## config.mk

```make
export PLATFORM = ihp-sg13g2
export DESIGN_NAME = regfile_write_arbiter_flat
export DESIGN_NICKNAME = d
export VERILOG_FILES = /design/src/rtl/regfile_write_arbiter_if.sv /design/src/rtl/regfile_write_arbiter.sv /design/src/flat_wrapper.sv
export SDC_FILE = /design/constraint.sdc
export NUM_CORES = 1
export LEC_CHECK = 0
export ABC_CLOCK_PERIOD_IN_PS = 1550
export BUFFER_PORTS_ARGS = -buffer_cell sg13g2_buf_2
export CORE_MARGIN = 25
export CORE_UTILIZATION = 35
export CTS_BUF_LIST = sg13g2_buf_8
export DETAILED_ROUTE_END_ITERATION = 8
export HOLD_SLACK_MARGIN = 0.02
export PLACE_DENSITY = 0.72
export SKIP_CTS_REPAIR_TIMING = 1
export SYNTH_ARGS = -nofsm -noshare
export SYNTH_HDL_FRONTEND = slang
export SYNTH_SLANG_ARGS = --single-unit
```

## constraint.sdc

```tcl
create_clock -name Clock -period 1.55 [get_ports Clock]
set_clock_uncertainty 0.1 [all_clocks]
set_input_delay 0.155 -clock Clock [delete_from_list [all_inputs] [get_ports Clock]]
set_output_delay 0.155 -clock Clock [all_outputs]
set_load 0.02 [all_outputs]
```

## src/rtl/regfile_write_arbiter_if.sv

```systemverilog
// ---------------------------------------------------------------------------
// regfile_write_arbiter_if
//
// Purpose:
//    Bundles the writeback requester handshake and the register-file write
//    port into one interface. The arbiter connects through the slave modport.
//    The requesters and register-file side, or a testbench, connect through
//    the master modport.
//
// Signals:
//    Req_Valid       NREQ          request i holds a write
//    Req_Addr        NREQ*ADDR_W   request i destination, slice [i*ADDR_W +: ADDR_W]
//    Req_Data        NREQ*DATA_W   request i data, slice [i*DATA_W +: DATA_W]
//    Req_Ready       NREQ          one-hot grant back to the requesters
//    Flush           1             discard any staged write
//    RegWrite        1             register-file write enable
//    Write_Register  ADDR_W        register-file write index
//    Write_Data      DATA_W        register-file write data
//    Pending_Mask    2**ADDR_W     register whose write is staged but not yet committed
// ---------------------------------------------------------------------------
interface regfile_write_arbiter_if #(
   parameter int NREQ   = 2,
   parameter int DATA_W = 32,
   parameter int ADDR_W = 5
);
   logic [NREQ-1:0]        Req_Valid;
   logic [NREQ*ADDR_W-1:0] Req_Addr;
   logic [NREQ*DATA_W-1:0] Req_Data;
   logic [NREQ-1:0]        Req_Ready;
   logic                   Flush;
   logic                   RegWrite;
   logic [ADDR_W-1:0]      Write_Register;
   logic [DATA_W-1:0]      Write_Data;
   logic [2**ADDR_W-1:0]   Pending_Mask;

   modport master (
      output Req_Valid, Req_Addr, Req_Data, Flush,
      input  Req_Ready, RegWrite, Write_Register, Write_Data, Pending_Mask
   );

   modport slave (
      input  Req_Valid, Req_Addr, Req_Data, Flush,
      output Req_Ready, RegWrite, Write_Register, Write_Data, Pending_Mask
   );
endinterface

```

## src/rtl/regfile_write_arbiter.sv

```systemverilog
// ---------------------------------------------------------------------------
// regfile_write_arbiter
//
// Purpose:
//    Shares the single register-file write port among NREQ writeback
//    requesters. Arbitration is round-robin and uses valid/ready handshakes.
//    The winning request is staged for one cycle and is then driven onto the
//    write port. Writes to register 0 complete their handshake but never
//    raise RegWrite. Pending_Mask shows which register is staged, so that
//    decode can stall reads of that register.
//
// Ports:
//    Clock     in   rising-edge clock
//    Reset_n   in   asynchronous, active-low reset
//    bus       slave modport of regfile_write_arbiter_if (requests, grants,
//              Flush, register-file write port, Pending_Mask)
// ---------------------------------------------------------------------------
module regfile_write_arbiter #(
   parameter int NREQ   = 2,
   parameter int DATA_W = 32,
   parameter int ADDR_W = 5
) (
   input logic                    Clock,
   input logic                    Reset_n,
   regfile_write_arbiter_if.slave bus
);

   localparam int PTR_W = $clog2(NREQ);
   localparam logic [PTR_W-1:0] LAST_REQ = PTR_W'(NREQ - 1);

   typedef enum logic {IDLE, ISSUE} state_t;

   state_t             state;
   state_t             next_state;
   logic [PTR_W-1:0]   rr_ptr;
   logic [PTR_W-1:0]   winner;
   logic               found;
   logic               handshake;
   logic [ADDR_W-1:0]  win_addr;
   logic [DATA_W-1:0]  win_data;
   logic [ADDR_W-1:0]  staged_addr;
   logic [DATA_W-1:0]  staged_data;

   // The round-robin search is split into two passes. The first pass covers
   // requesters at or above rr_ptr. The second pass wraps around to the ones
   // below it. This avoids a modulo on a variable index and works for any
   // NREQ from 2 to 4.
   always_comb begin
      found    = 1'b0;
      winner   = '0;
      win_addr = '0;
      win_data = '0;
      for (int i = 0; i < NREQ; i++) begin
         if (!found && (i >= int'(rr_ptr)) && bus.Req_Valid[i]) begin
            found    = 1'b1;
            winner   = PTR_W'(i);
            win_addr = bus.Req_Addr[i*ADDR_W +: ADDR_W];
            win_data = bus.Req_Data[i*DATA_W +: DATA_W];
         end
      end
      for (int i = 0; i < NREQ; i++) begin
         if (!found && (i < int'(rr_ptr)) && bus.Req_Valid[i]) begin
            found    = 1'b1;
            winner   = PTR_W'(i);
            win_addr = bus.Req_Addr[i*ADDR_W +: ADDR_W];
            win_data = bus.Req_Data[i*DATA_W +: DATA_W];
         end
      end
   end

   // A grant is suppressed during Flush and while reset is held. Because of
   // that, a raised Ready bit always means a handshake completes at the next
   // edge.
   always_comb begin
      handshake     = found && !bus.Flush && Reset_n;
      bus.Req_Ready = '0;
      if (handshake) begin
         bus.Req_Ready[winner] = 1'b1;
      end
   end

   // State register.
   always_ff @(posedge Clock or negedge Reset_n) begin
      if (!Reset_n) begin
         state <= IDLE;
      end else begin
         state <= next_state;
      end
   end

   // Next-state logic. Flush always returns the FSM to IDLE. Otherwise every
   // handshake produces exactly one ISSUE cycle, so back-to-back grants keep
   // the FSM in ISSUE.
   always_comb begin
      next_state = IDLE;
      if (bus.Flush) begin
         next_state = IDLE;
      end else begin
         case (state)
            IDLE:    next_state = handshake ? ISSUE : IDLE;
            ISSUE:   next_state = handshake ? ISSUE : IDLE;
            default: next_state = IDLE;
         endcase
      end
   end

   // Stage the winner and advance the round-robin pointer past it. Both are
   // updated only on a handshake. The staged values also serve as the held
   // write-port values while the FSM is idle.
   always_ff @(posedge Clock or negedge Reset_n) begin
      if (!Reset_n) begin
         staged_addr <= '0;
         staged_data <= '0;
         rr_ptr      <= '0;
      end else if (handshake) begin
         staged_addr <= win_addr;
         staged_data <= win_data;
         rr_ptr      <= (winner == LAST_REQ) ? '0 : winner + 1'b1;
      end
   end

   // Write-port drive. A Flush during ISSUE also masks RegWrite in that same
   // cycle, so the discarded write never reaches the register file. Register
   // 0 is never written and never reported as pending.
   always_comb begin
      bus.RegWrite       = 1'b0;
      bus.Pending_Mask   = '0;
      bus.Write_Register = staged_addr;
      bus.Write_Data     = staged_data;
      if ((state == ISSUE) && (staged_addr != '0)) begin
         bus.Pending_Mask[staged_addr] = 1'b1;
         bus.RegWrite                  = !bus.Flush;
      end
   end

endmodule

```

## src/flat_wrapper.sv

```systemverilog
// flat-port wrapper written by rule: the top's interface ports become plain ports
module regfile_write_arbiter_flat 
#(
   parameter int NREQ   = 2,
   parameter int DATA_W = 32,
   parameter int ADDR_W = 5
)
  (Clock, Reset_n, bus_Req_Valid, bus_Req_Addr, bus_Req_Data, bus_Flush, bus_Req_Ready, bus_RegWrite, bus_Write_Register, bus_Write_Data, bus_Pending_Mask);
  regfile_write_arbiter_if #(.NREQ(NREQ), .DATA_W(DATA_W), .ADDR_W(ADDR_W)) bus_i ();
  input logic Clock;
  input logic Reset_n;
  input wire logic [$bits(bus_i.Req_Valid)-1:0] bus_Req_Valid;
  input wire logic [$bits(bus_i.Req_Addr)-1:0] bus_Req_Addr;
  input wire logic [$bits(bus_i.Req_Data)-1:0] bus_Req_Data;
  input wire logic [$bits(bus_i.Flush)-1:0] bus_Flush;
  output wire logic [$bits(bus_i.Req_Ready)-1:0] bus_Req_Ready;
  output wire logic [$bits(bus_i.RegWrite)-1:0] bus_RegWrite;
  output wire logic [$bits(bus_i.Write_Register)-1:0] bus_Write_Register;
  output wire logic [$bits(bus_i.Write_Data)-1:0] bus_Write_Data;
  output wire logic [$bits(bus_i.Pending_Mask)-1:0] bus_Pending_Mask;
  assign bus_i.Req_Valid = bus_Req_Valid;
  assign bus_i.Req_Addr = bus_Req_Addr;
  assign bus_i.Req_Data = bus_Req_Data;
  assign bus_i.Flush = bus_Flush;
  assign bus_Req_Ready = bus_i.Req_Ready;
  assign bus_RegWrite = bus_i.RegWrite;
  assign bus_Write_Register = bus_i.Write_Register;
  assign bus_Write_Data = bus_i.Write_Data;
  assign bus_Pending_Mask = bus_i.Pending_Mask;
  regfile_write_arbiter #(.NREQ(NREQ), .DATA_W(DATA_W), .ADDR_W(ADDR_W)) u_core (.Clock(Clock), .Reset_n(Reset_n), .bus(bus_i));
endmodule
```

==> results of run 1 <==
==> logic make-up (layout without fill, tap and decap cells) <==
logic type	count (synthesis)	count (layout)
AO/OA/AOI/OAI	38	38
buffers and inverters	102	277
flip-flops	39	39
other	1	1
AND/OR/NAND/NOR	170	170
==> metrics by stage <==
| step | total power [mW] | utilization | instances |
|---|---|---|---|
| finish | 2.967 | 0.4800 | 525 |
| global route | 3.106 | 0.4800 | 525 |
| CTS | 2.998 | 0.4800 | 525 |
| detailed placement | 2.310 | 0.4635 | 515 |
| global placement | 2.297 | 0.4635 | 515 |
| floorplan | 2.001 | - | 350 |
==> worst register-to-register path: stages, from the launching register on <==
cell and delay, ns:
dfrbpq_1 0.20, and2_1 0.19, buf_2 0.16, buf_1 0.17, or3_1 0.13, nand3_1 0.09
==> registers in the layout (all words and copies together) (netlist names) <==
signal and flops:
u_core.bus.Write_Register 5, u_core.bus.Write_Data 32, u_core.rr_ptr 1, u_core.state 1
==> Yosys cell counts <==
master	instances	area, µm²
or2_1	1	9.072
nand2b_2	1	14.52
buf_2	4	36.29
nand4_1	1	10.89
nand2_1	4	29.03
and2_1	1	9.072
buf_4	8	116.1
inv_1	76	413.7
buf_8	4	94.35
nor4_1	1	10.89
nor3_1	1	9.072
nor2_1	35	254.0
nor2b_1	3	27.22
buf_1	10	72.58
nand3_1	41	372.0
nand2b_1	2	18.14
dfrbpq_1	39	1911
o21ai_1	38	344.7
nor2_2	1	10.89
nand3b_1	2	25.40
nor2b_2	2	25.40
or3_1	74	939.9
tielo	1	7.258
==> path summary, 6_finish.rpt <==
path | startpoint | endpoint | slack [ns] | cells after the start
min reg2reg | u_core.bus.Write_Data[5] | u_core.bus.Write_Data[5] | 0.22 | 2
min | Reset_n | u_core.bus.Write_Register[2] | 0.12 | 1
max | u_core.bus.Write_Register[4] | bus_Pending_Mask[22] | 0.28 | 4
max in group asynchronous | Reset_n | u_core.bus.Write_Data[27] | 0.59 | 4
max reg2reg | u_core.rr_ptr | u_core.bus.Write_Data[9] | 0.39 | 5
min in group Clock | bus_Req_Addr[9] | u_core.bus.Write_Register[4] | 0.14 | 4
==> cell type report <==
class | count | share of cell area
Clock buffer | 9 | 0.03357
Clock inverter | 1 | 0.0008608
Inverter | 76 | 0.06542
Multi-Input combinational cell | 208 | 0.3337
Sequential cell | 39 | 0.3022
Tie cell | 1 | 0.001148
Timing Repair Buffer | 191 | 0.2631
==> power by group <==
group,internal [mW],switching [mW],total (mW)
combinational,0.259,0.368,0.627
sequential,1.58,0.0840,1.66
clock,0.427,0.249,0.677
total,2.27,0.701,2.97
==> layer usage <==
metal   routed length [µm]  vias to the layer above
Metal3                6721                       33
Metal1                   -                     1503
Metal5                   0                        -
Metal2                7324                     1226
Metal4                 140                        0
==> results.sh, run 1 <==
export IMPL_status="completed"
export IMPL_cts_root_buf="buf_8"
export IMPL_cts_max_level=3
export IMPL_place_congestion=0.6015
export IMPL_max_cap_violations=0
export IMPL_synth_xor_area_share=0
export IMPL_cts_tree="done"
export IMPL_power_leakage_nw=458.4
export IMPL_final_area_um2=6323
export IMPL_place_area_um2=6105
export IMPL_vdd_drop_max_v=0.005252
export IMPL_syn2layout_area_growth_pct=32.81
export IMPL_crit_type="reg2out"
export IMPL_dieArea_um2=27770
export IMPL_boundaryPins=151
export IMPL_clock_latency_ns=0.17
export IMPL_portBuffers=149
export IMPL_min_period_ns=1.266
export IMPL_rows=30
export IMPL_layout_common_cells="buf_2, inv_1, or3_1"
export IMPL_syn_area_per_cell_um2=13.60
export IMPL_worstPathArrival_ns=1.01
export IMPL_initial_core_util=0.3614
export IMPL_die_h_um=166.6
export IMPL_hold_path_class="in2async"
export IMPL_die_x_um=166.6
export IMPL_worst_path_buf_inv=1
export IMPL_wl_mm=14.19
export IMPL_hold_ws_ns=0.1216
export IMPL_clk_path_buf_depth=2
export IMPL_seq_area_um2=1911
export IMPL_drc_errors=0
export IMPL_setup_viol=0
export IMPL_antenna_left=0
export IMPL_multiInputGateArea_um2=2110
export IMPL_preCtsSetupSlack_ns=0.3361
export IMPL_critical_path_top_delay_family="simple AND/OR/NAND/NOR gates"
export IMPL_vias_per_cell=5.261
export IMPL_crit_slowest_cell="dfrbpq_1"
export IMPL_use_metal4=0
export IMPL_worst_slew_pin_slew_ns=0.2271
export IMPL_num_antenna_cells=0
export IMPL_synth_compound_area_share=0.07241
export IMPL_synth_area_um2=4761
export IMPL_rsz0062_at_grt="false"
export IMPL_drive_gt1_frac=0.3162
export IMPL_numCtsBuffers=9
export IMPL_use_metal2=0.1571
export IMPL_yosys_warnings=1
export IMPL_dp_hpwl_mm=12.11
export IMPL_power_density_nw_per_um2=469.2
export IMPL_tap_cells=0
export IMPL_grt_pass1_vias=2925
export IMPL_final_nets=605
export IMPL_synth_comb_area_leader="simple AND/OR/NAND/NOR gates"
export IMPL_yosys_area_share_simple=0.3708
export IMPL_fill_cells=829
export IMPL_grt_pass1_wl_mm=20.71
export IMPL_ys_ff_latch=39
export IMPL_numClockSinks=39
export IMPL_worst_path_largest_cell_delay_ns=0.26
export IMPL_fin_crit_sh=0.8169
export IMPL_grt_max_degree=9
export IMPL_grtUsagemetal3=0.1140
export IMPL_grt_busiest_layer="Metal2"
export IMPL_wire_per_inst_um=27.02
export IMPL_crit_required_ns=1.29
export IMPL_drv_fanout=0
export IMPL_fmaxAchievable_ghz=0.7897
export IMPL_path_cells="nor2b_1, nand3_1, nor2_1, buf_2"
export IMPL_endpoint_kind="primary output"
export IMPL_relSlewSlack=0.9094
export IMPL_final_common_cell="buf_2"
export IMPL_path_max_fanout=8
export IMPL_yosysUniqueCellTypes=23
export IMPL_clk_pin_slew_ns=0.03
export IMPL_antenna_found_initial=0
export IMPL_dr_first_iter_drc_count=108
export IMPL_yosysSeqAreaShare=0.4013
export IMPL_fin_tns_setup_ns=0
export IMPL_vias=2762
export IMPL_start_kind="flip-flop"
export IMPL_synthMuxAreaShare=0
export IMPL_synth_nets=429
export IMPL_final_max_slew_viol_count=0
export IMPL_first_pass_iters=4
export IMPL_setup_ws_ns=0.2837
export IMPL_grt_use_total=0.06668
export IMPL_synthCells=350
export IMPL_hold_violations=0
export IMPL_grt_remaining_overflow=0
export IMPL_core_um2=13170
Power figures use the tool's default switching activity.
==> run 2: changes to the inputs <==
- ABC_CLOCK_PERIOD_IN_PS: 1550 -> 1150
- PLACE_DENSITY: 0.72 -> 0.74
- clock period: 1.55 -> 1.15 ns (I/O delays scaled with it)
==> run 2 against run 1 <==
  * The run now ends with negative setup slack unresolved
  * Final area increased by 5.1%
  * Count of clock-buffer cells in the layout is the same
  * Final cell count is 3.2% higher
  * Die area is the same
  * Register-to-register slack got worse by 0.23 ns
  * Via count grew 4.5%
  * Core utilization is 2.5 points higher
  * Sequential share of layout area shrank 1.4 points
  * Global-route usage up 0.13 points
  * Critical path depth grew 1
  * Clock power rose by 35%
  * Critical endpoint is now bus_Pending_Mask[23]
  * Largest cell class unchanged
==> results.sh, run 2 (synthesis gave the netlist of run 1 again) <==
export IMPL_status="finished, violations left"
export IMPL_violations="negative setup slack"
export IMPL_start_kind="flip-flop"
export IMPL_die_x_um=166.6
export IMPL_crit_type="reg2out"
export IMPL_final_nets=622
export IMPL_numClockSinks=39
export IMPL_vias_per_cell=5.327
export IMPL_cts_max_level=3
export IMPL_numCtsBuffers=9
export IMPL_final_common_cell="buf_2"
export IMPL_place_area_um2=6214
export IMPL_drive_gt1_frac=0.3616
export IMPL_min_period_ns=1.191
export IMPL_hold_violations=0
export IMPL_drv_fanout=0
export IMPL_reg2reg_slack_ns=0.16
export IMPL_path_max_fanout=8
export IMPL_wire_per_inst_um=26.74
export IMPL_worst_slew_pin_slew_ns=0.2169
export IMPL_dr_first_iter_drc_count=189
export IMPL_cts_root_buf="buf_8"
export IMPL_grt_max_degree=9
export IMPL_max_cap_violations=0
export IMPL_power_density_nw_per_um2=616.4
export IMPL_first_pass_iters=4
export IMPL_vdd_drop_max_v=0.01032
export IMPL_final_area_um2=6648
export IMPL_hold_path_class="in2reg"
export IMPL_wl_metal4_um=243
export IMPL_hold_ws_ns=0.09562
export IMPL_fin_crit_sh=1.036
export IMPL_grt_use_total=0.06794
export IMPL_boundaryPins=151
export IMPL_largest_reg_flops=32
export IMPL_wl_metal2_mm=8.005
export IMPL_grt_remaining_overflow=0
export IMPL_r2r_start="u_core.rr_ptr"
export IMPL_dp_hpwl_mm=12.19
export IMPL_setup_viol=1
export IMPL_dp_cells=518
export IMPL_power_leakage_nw=448.4
export IMPL_grt_pass1_vias=2954
export IMPL_endpoint_kind="primary output"
export IMPL_clk_path_buf_depth=2
export IMPL_final_cell_count_no_fill=542
export IMPL_die_h_um=166.6
export IMPL_num_antenna_cells=0
export IMPL_r2r_end="u_core.bus.Write_Data[15]"
export IMPL_vias=2887
export IMPL_tap_cells=0
export IMPL_reg2regPathDepth=4
export IMPL_crit_required_ns=0.94
export IMPL_clock_latency_ns=0.17
export IMPL_final_max_slew_viol_count=0
export IMPL_portBuffers=149
export IMPL_antenna_left=0
export IMPL_fin_util=0.5047
export IMPL_dr_max_layer_used="Metal4"
export IMPL_initial_core_util=0.3614
export IMPL_worstPathArrival_ns=0.98
export IMPL_rsz0062_at_grt="true"
export IMPL_rows=30
export IMPL_metal3WireLength_mm=6.246
export IMPL_antenna_found_initial=0
export IMPL_layout_common_cells="buf_2, inv_1, or3_1"
export IMPL_endpoint="bus_Pending_Mask[23]"
export IMPL_setup_ws_ns=-0.04092
export IMPL_wl_mm=14.49
export IMPL_relSlewSlack=0.9135
export IMPL_cts_tree="done"
export IMPL_clk_pin_slew_ns=0.03
export IMPL_dieArea_um2=27770
export IMPL_syn2layout_area_growth_pct=39.63
export IMPL_setup_worst_path_start="u_core.bus.Write_Register[4]"
export IMPL_place_congestion=0.6044
export IMPL_drc_errors=0
export IMPL_fmaxAchievable_ghz=0.8397
export IMPL_preCtsSetupSlack_ns=0.08765
export IMPL_grt_pass1_wl_mm=21.10
export IMPL_core_um2=13170
==> run 2: per-layer routing <==
layer | vias up | global-route usage
Metal5 | - | 0
Metal4 | 0 | 0.0007959
Metal3 | 59 | 0.1079
Metal2 | 1293 | 0.1699
Metal1 | 1535 | -
==> run 2: critical path, stage by stage, from the launching register on <==
cell	delay [ns]
dfrbpq_2	0.23
nor2b_2	0.14
nand3_1	0.11
buf_4	0.11
nor2_1	0.08
buf_2	0.13
==> run 2: worst min path at each step <==
stage,from,depth (start not counted),end
3_3_place_gp,u_core.bus.Write_Data[26],2,u_core.bus.Write_Data[26]
3_5_place_dp,u_core.bus.Write_Data[4],2,u_core.bus.Write_Data[4]
5_1_grt,bus_Req_Data[59],4,u_core.bus.Write_Data[27]
6_report,bus_Req_Data[33],4,u_core.bus.Write_Data[1]
4_1_cts,bus_Req_Data[56],4,u_core.bus.Write_Data[24]
2_1_floorplan,Reset_n,0,u_core.bus.Write_Data[0]
==> run 2: where the power goes <==
group	internal (mW)	switching, mW
clock network	0.576	0.337
logic	0.409	0.531
registers	2.13	0.112
==> run 2: area by class of cell <==
type / count / area [µm²]
Inverter: 76 / 413.7
Fill cell: 805 / 6525
Multi-Input combinational cell: 208 / 2157
Tie cell: 1 / 7.258
Clock buffer: 9 / 212.3
Sequential cell: 39 / 1918
Clock inverter: 1 / 5.443
Timing Repair Buffer: 208 / 1934
==> run 2: through the flow <==
| stage | total power [mW] | TNS (ns) |
|---|---|---|
| floorplan | 2.697 | 0 |
| global placement | 3.113 | 0 |
| detailed placement | 3.139 | 0 |
| CTS | 4.060 | -0.6478 |
| global route | 4.291 | -0.6466 |
| finish | 4.098 | -0.04092 |
==> run 3: changes to the inputs <==
- SETUP_SLACK_MARGIN: not set -> 0.3
==> run 3 against run 2 <==
  * The flow now finishes without violations
  * First-iteration DRC count shrank 35%
  * Setup slack better by 0.052 ns
  * Clock power is 4.7% higher
  * Sequential power about the same
  * Hold slack got worse by 0.0022 ns
  * Final cell count grew 5.2%
  * Global-route usage grew 0.11 points
  * Largest cell class is now buffers
  * Largest power group unchanged
  * Highest routed layer unchanged
==> results.sh, run 3 (synthesis gave the netlist of run 1 again) <==
export IMPL_status="completed"
export IMPL_numClockSinks=39
export IMPL_num_antenna_cells=0
export IMPL_layout_common_cells="buf_2, inv_1, or3_1"
export IMPL_cts_tree="done"
export IMPL_vdd_drop_max_v=0.01048
export IMPL_crit_type="reg2out"
export IMPL_wl_mm=15.75
export IMPL_worst_path_largest_cell_delay_ns=0.19
export IMPL_fmaxAchievable_ghz=0.8777
export IMPL_path_depth=5
export IMPL_cts_root_buf="buf_8"
export IMPL_hold_path_class="in2reg"
export IMPL_numCtsBuffers=9
export IMPL_vias=3024
export IMPL_drc_errors=0
export IMPL_wire_per_inst_um=27.64
export IMPL_boundaryPins=151
export IMPL_final_cell_count_no_fill=570
export IMPL_final_max_slew_viol_count=0
export IMPL_dp_hpwl_mm=12.42
export IMPL_max_cap_violations=0
export IMPL_fin_crit_sh=0.9907
export IMPL_hold_violations=0
export IMPL_min_period_ns=1.139
export IMPL_die_x_um=166.6
export IMPL_endpoint_kind="primary output"
export IMPL_antenna_left=0
export IMPL_portBuffers=149
export IMPL_syn2layout_area_growth_pct=60.82
export IMPL_grt_use_total=0.06902
export IMPL_tap_cells=0
export IMPL_place_congestion=0.5960
export IMPL_critical_path_top_delay_family="simple AND/OR/NAND/NOR gates"
export IMPL_antenna_found_initial=0
export IMPL_grt_pass1_wl_mm=21.57
export IMPL_path_cells="nor2b_2, buf_1, nand2_2, nor2_1, buf_2"
export IMPL_largest_reg_flops=32
export IMPL_clock_latency_ns=0.17
export IMPL_min_path_cells=4
export IMPL_vias_per_cell=5.305
export IMPL_clk_path_buf_depth=2
export IMPL_dieArea_um2=27770
export IMPL_path_max_fanout=4
export IMPL_final_common_cell="buf_2"
export IMPL_reg2regPathDepth=7
export IMPL_power_density_nw_per_um2=567.5
export IMPL_first_pass_iters=4
export IMPL_rsz0062_at_grt="true"
export IMPL_worst_slew_pin_slew_ns=0.2248
export IMPL_worst_path_buf_inv=2
export IMPL_die_h_um=166.6
export IMPL_drive_gt1_frac=0.4316
export IMPL_initial_core_util=0.3614
export IMPL_start_kind="flip-flop"
export IMPL_wl_metal2_mm=8.379
export IMPL_final_nets=644
export IMPL_rows=30
export IMPL_grt_remaining_overflow=0
export IMPL_metal3WireLength_mm=7.032
export IMPL_cts_max_level=3
export IMPL_wl_metal4_um=341
export IMPL_dr_first_iter_drc_count=123
export IMPL_worstPathArrival_ns=0.92
export IMPL_dp_cells=522
export IMPL_setup_viol=0
export IMPL_grt_max_degree=9
export IMPL_crit_slowest_cell="dfrbpq_2"
export IMPL_relSlewSlack=0.9103
export IMPL_hold_ws_ns=0.09339
export IMPL_core_um2=13170
export IMPL_power_leakage_nw=418.1
export IMPL_grt_pass1_vias=3118
export IMPL_crit_required_ns=0.94
export IMPL_drv_fanout=0
export IMPL_clk_pin_slew_ns=0.03
## run 3: changes by cell type in the layout (fill, tap and decap cells not counted), sizes merged
cell | previous run | this run
buf | 217 | 239
inv | 77 | 83
## run 3: path summary, 6_finish.rpt
| check | startpoint | end | slack, ns |
|---|---|---|---|
| setup reg to reg | u_core.rr_ptr | u_core.bus.Write_Data[16] | 0.14 |
| hold reg to reg | u_core.bus.Write_Data[14] | u_core.bus.Write_Data[14] | 0.23 |
| max in group asynchronous | Reset_n | u_core.bus.Write_Register[0] | 0.42 |
| hold / removal | bus_Req_Data[26] | u_core.bus.Write_Data[26] | 0.09 |
| min in group asynchronous | Reset_n | u_core.rr_ptr | 0.23 |
| setup / recovery | u_core.state | bus_Pending_Mask[3] | 0.01 |
## run 3: cell type report
cell class | instances | area [µm²]
repair buffers | 230 | 2809
fillers | 716 | 5516
multi-input cells | 208 | 2253
clock buffers | 9 | 212.3
inverters | 76 | 413.7
flip-flops and latches | 39 | 1923
clock inverters | 7 | 38.10
tie cells | 1 | 7.258
## run 3: routing by layer
metal | part of all wire | vias up | global-route usage
Metal5 | 0 | - | 0
Metal4 | 0.022 | 0 | 0.002388
Metal3 | 0.45 | 44 | 0.1181
Metal2 | 0.53 | 1388 | 0.1601
Metal1 | - | 1592 | -
## run 3: where the power goes
| group | total, mW | switching, mW | internal, mW |
|---|---|---|---|
| Combinational | 1.14 | 0.585 | 0.557 |
| Sequential | 2.25 | 0.109 | 2.14 |
| Clock | 0.956 | 0.363 | 0.592 |
## run 3: stage by stage
stage	power [mW]	util	setup TNS, ns	cell area (µm²)	worst slack (ns)
2_1_floorplan	2.732	-	0	4881	0.2130
3_3_place_gp	3.148	0.4782	0	6300	0.08479
3_5_place_dp	3.168	0.4782	0	6300	0.09489
4_1_cts	4.138	0.4972	-0.5344	6550	-0.05962
5_1_grt	4.545	0.5813	-0.5607	7657	-0.06280
6_report	4.345	0.5813	0	7657	0.01071
## run 3: tightest hold or removal path, cell delays in order
cell and delay, ns:
buf_2 0.06, inv_1 0.03, or3_1 0.07, nand3_1 0.05
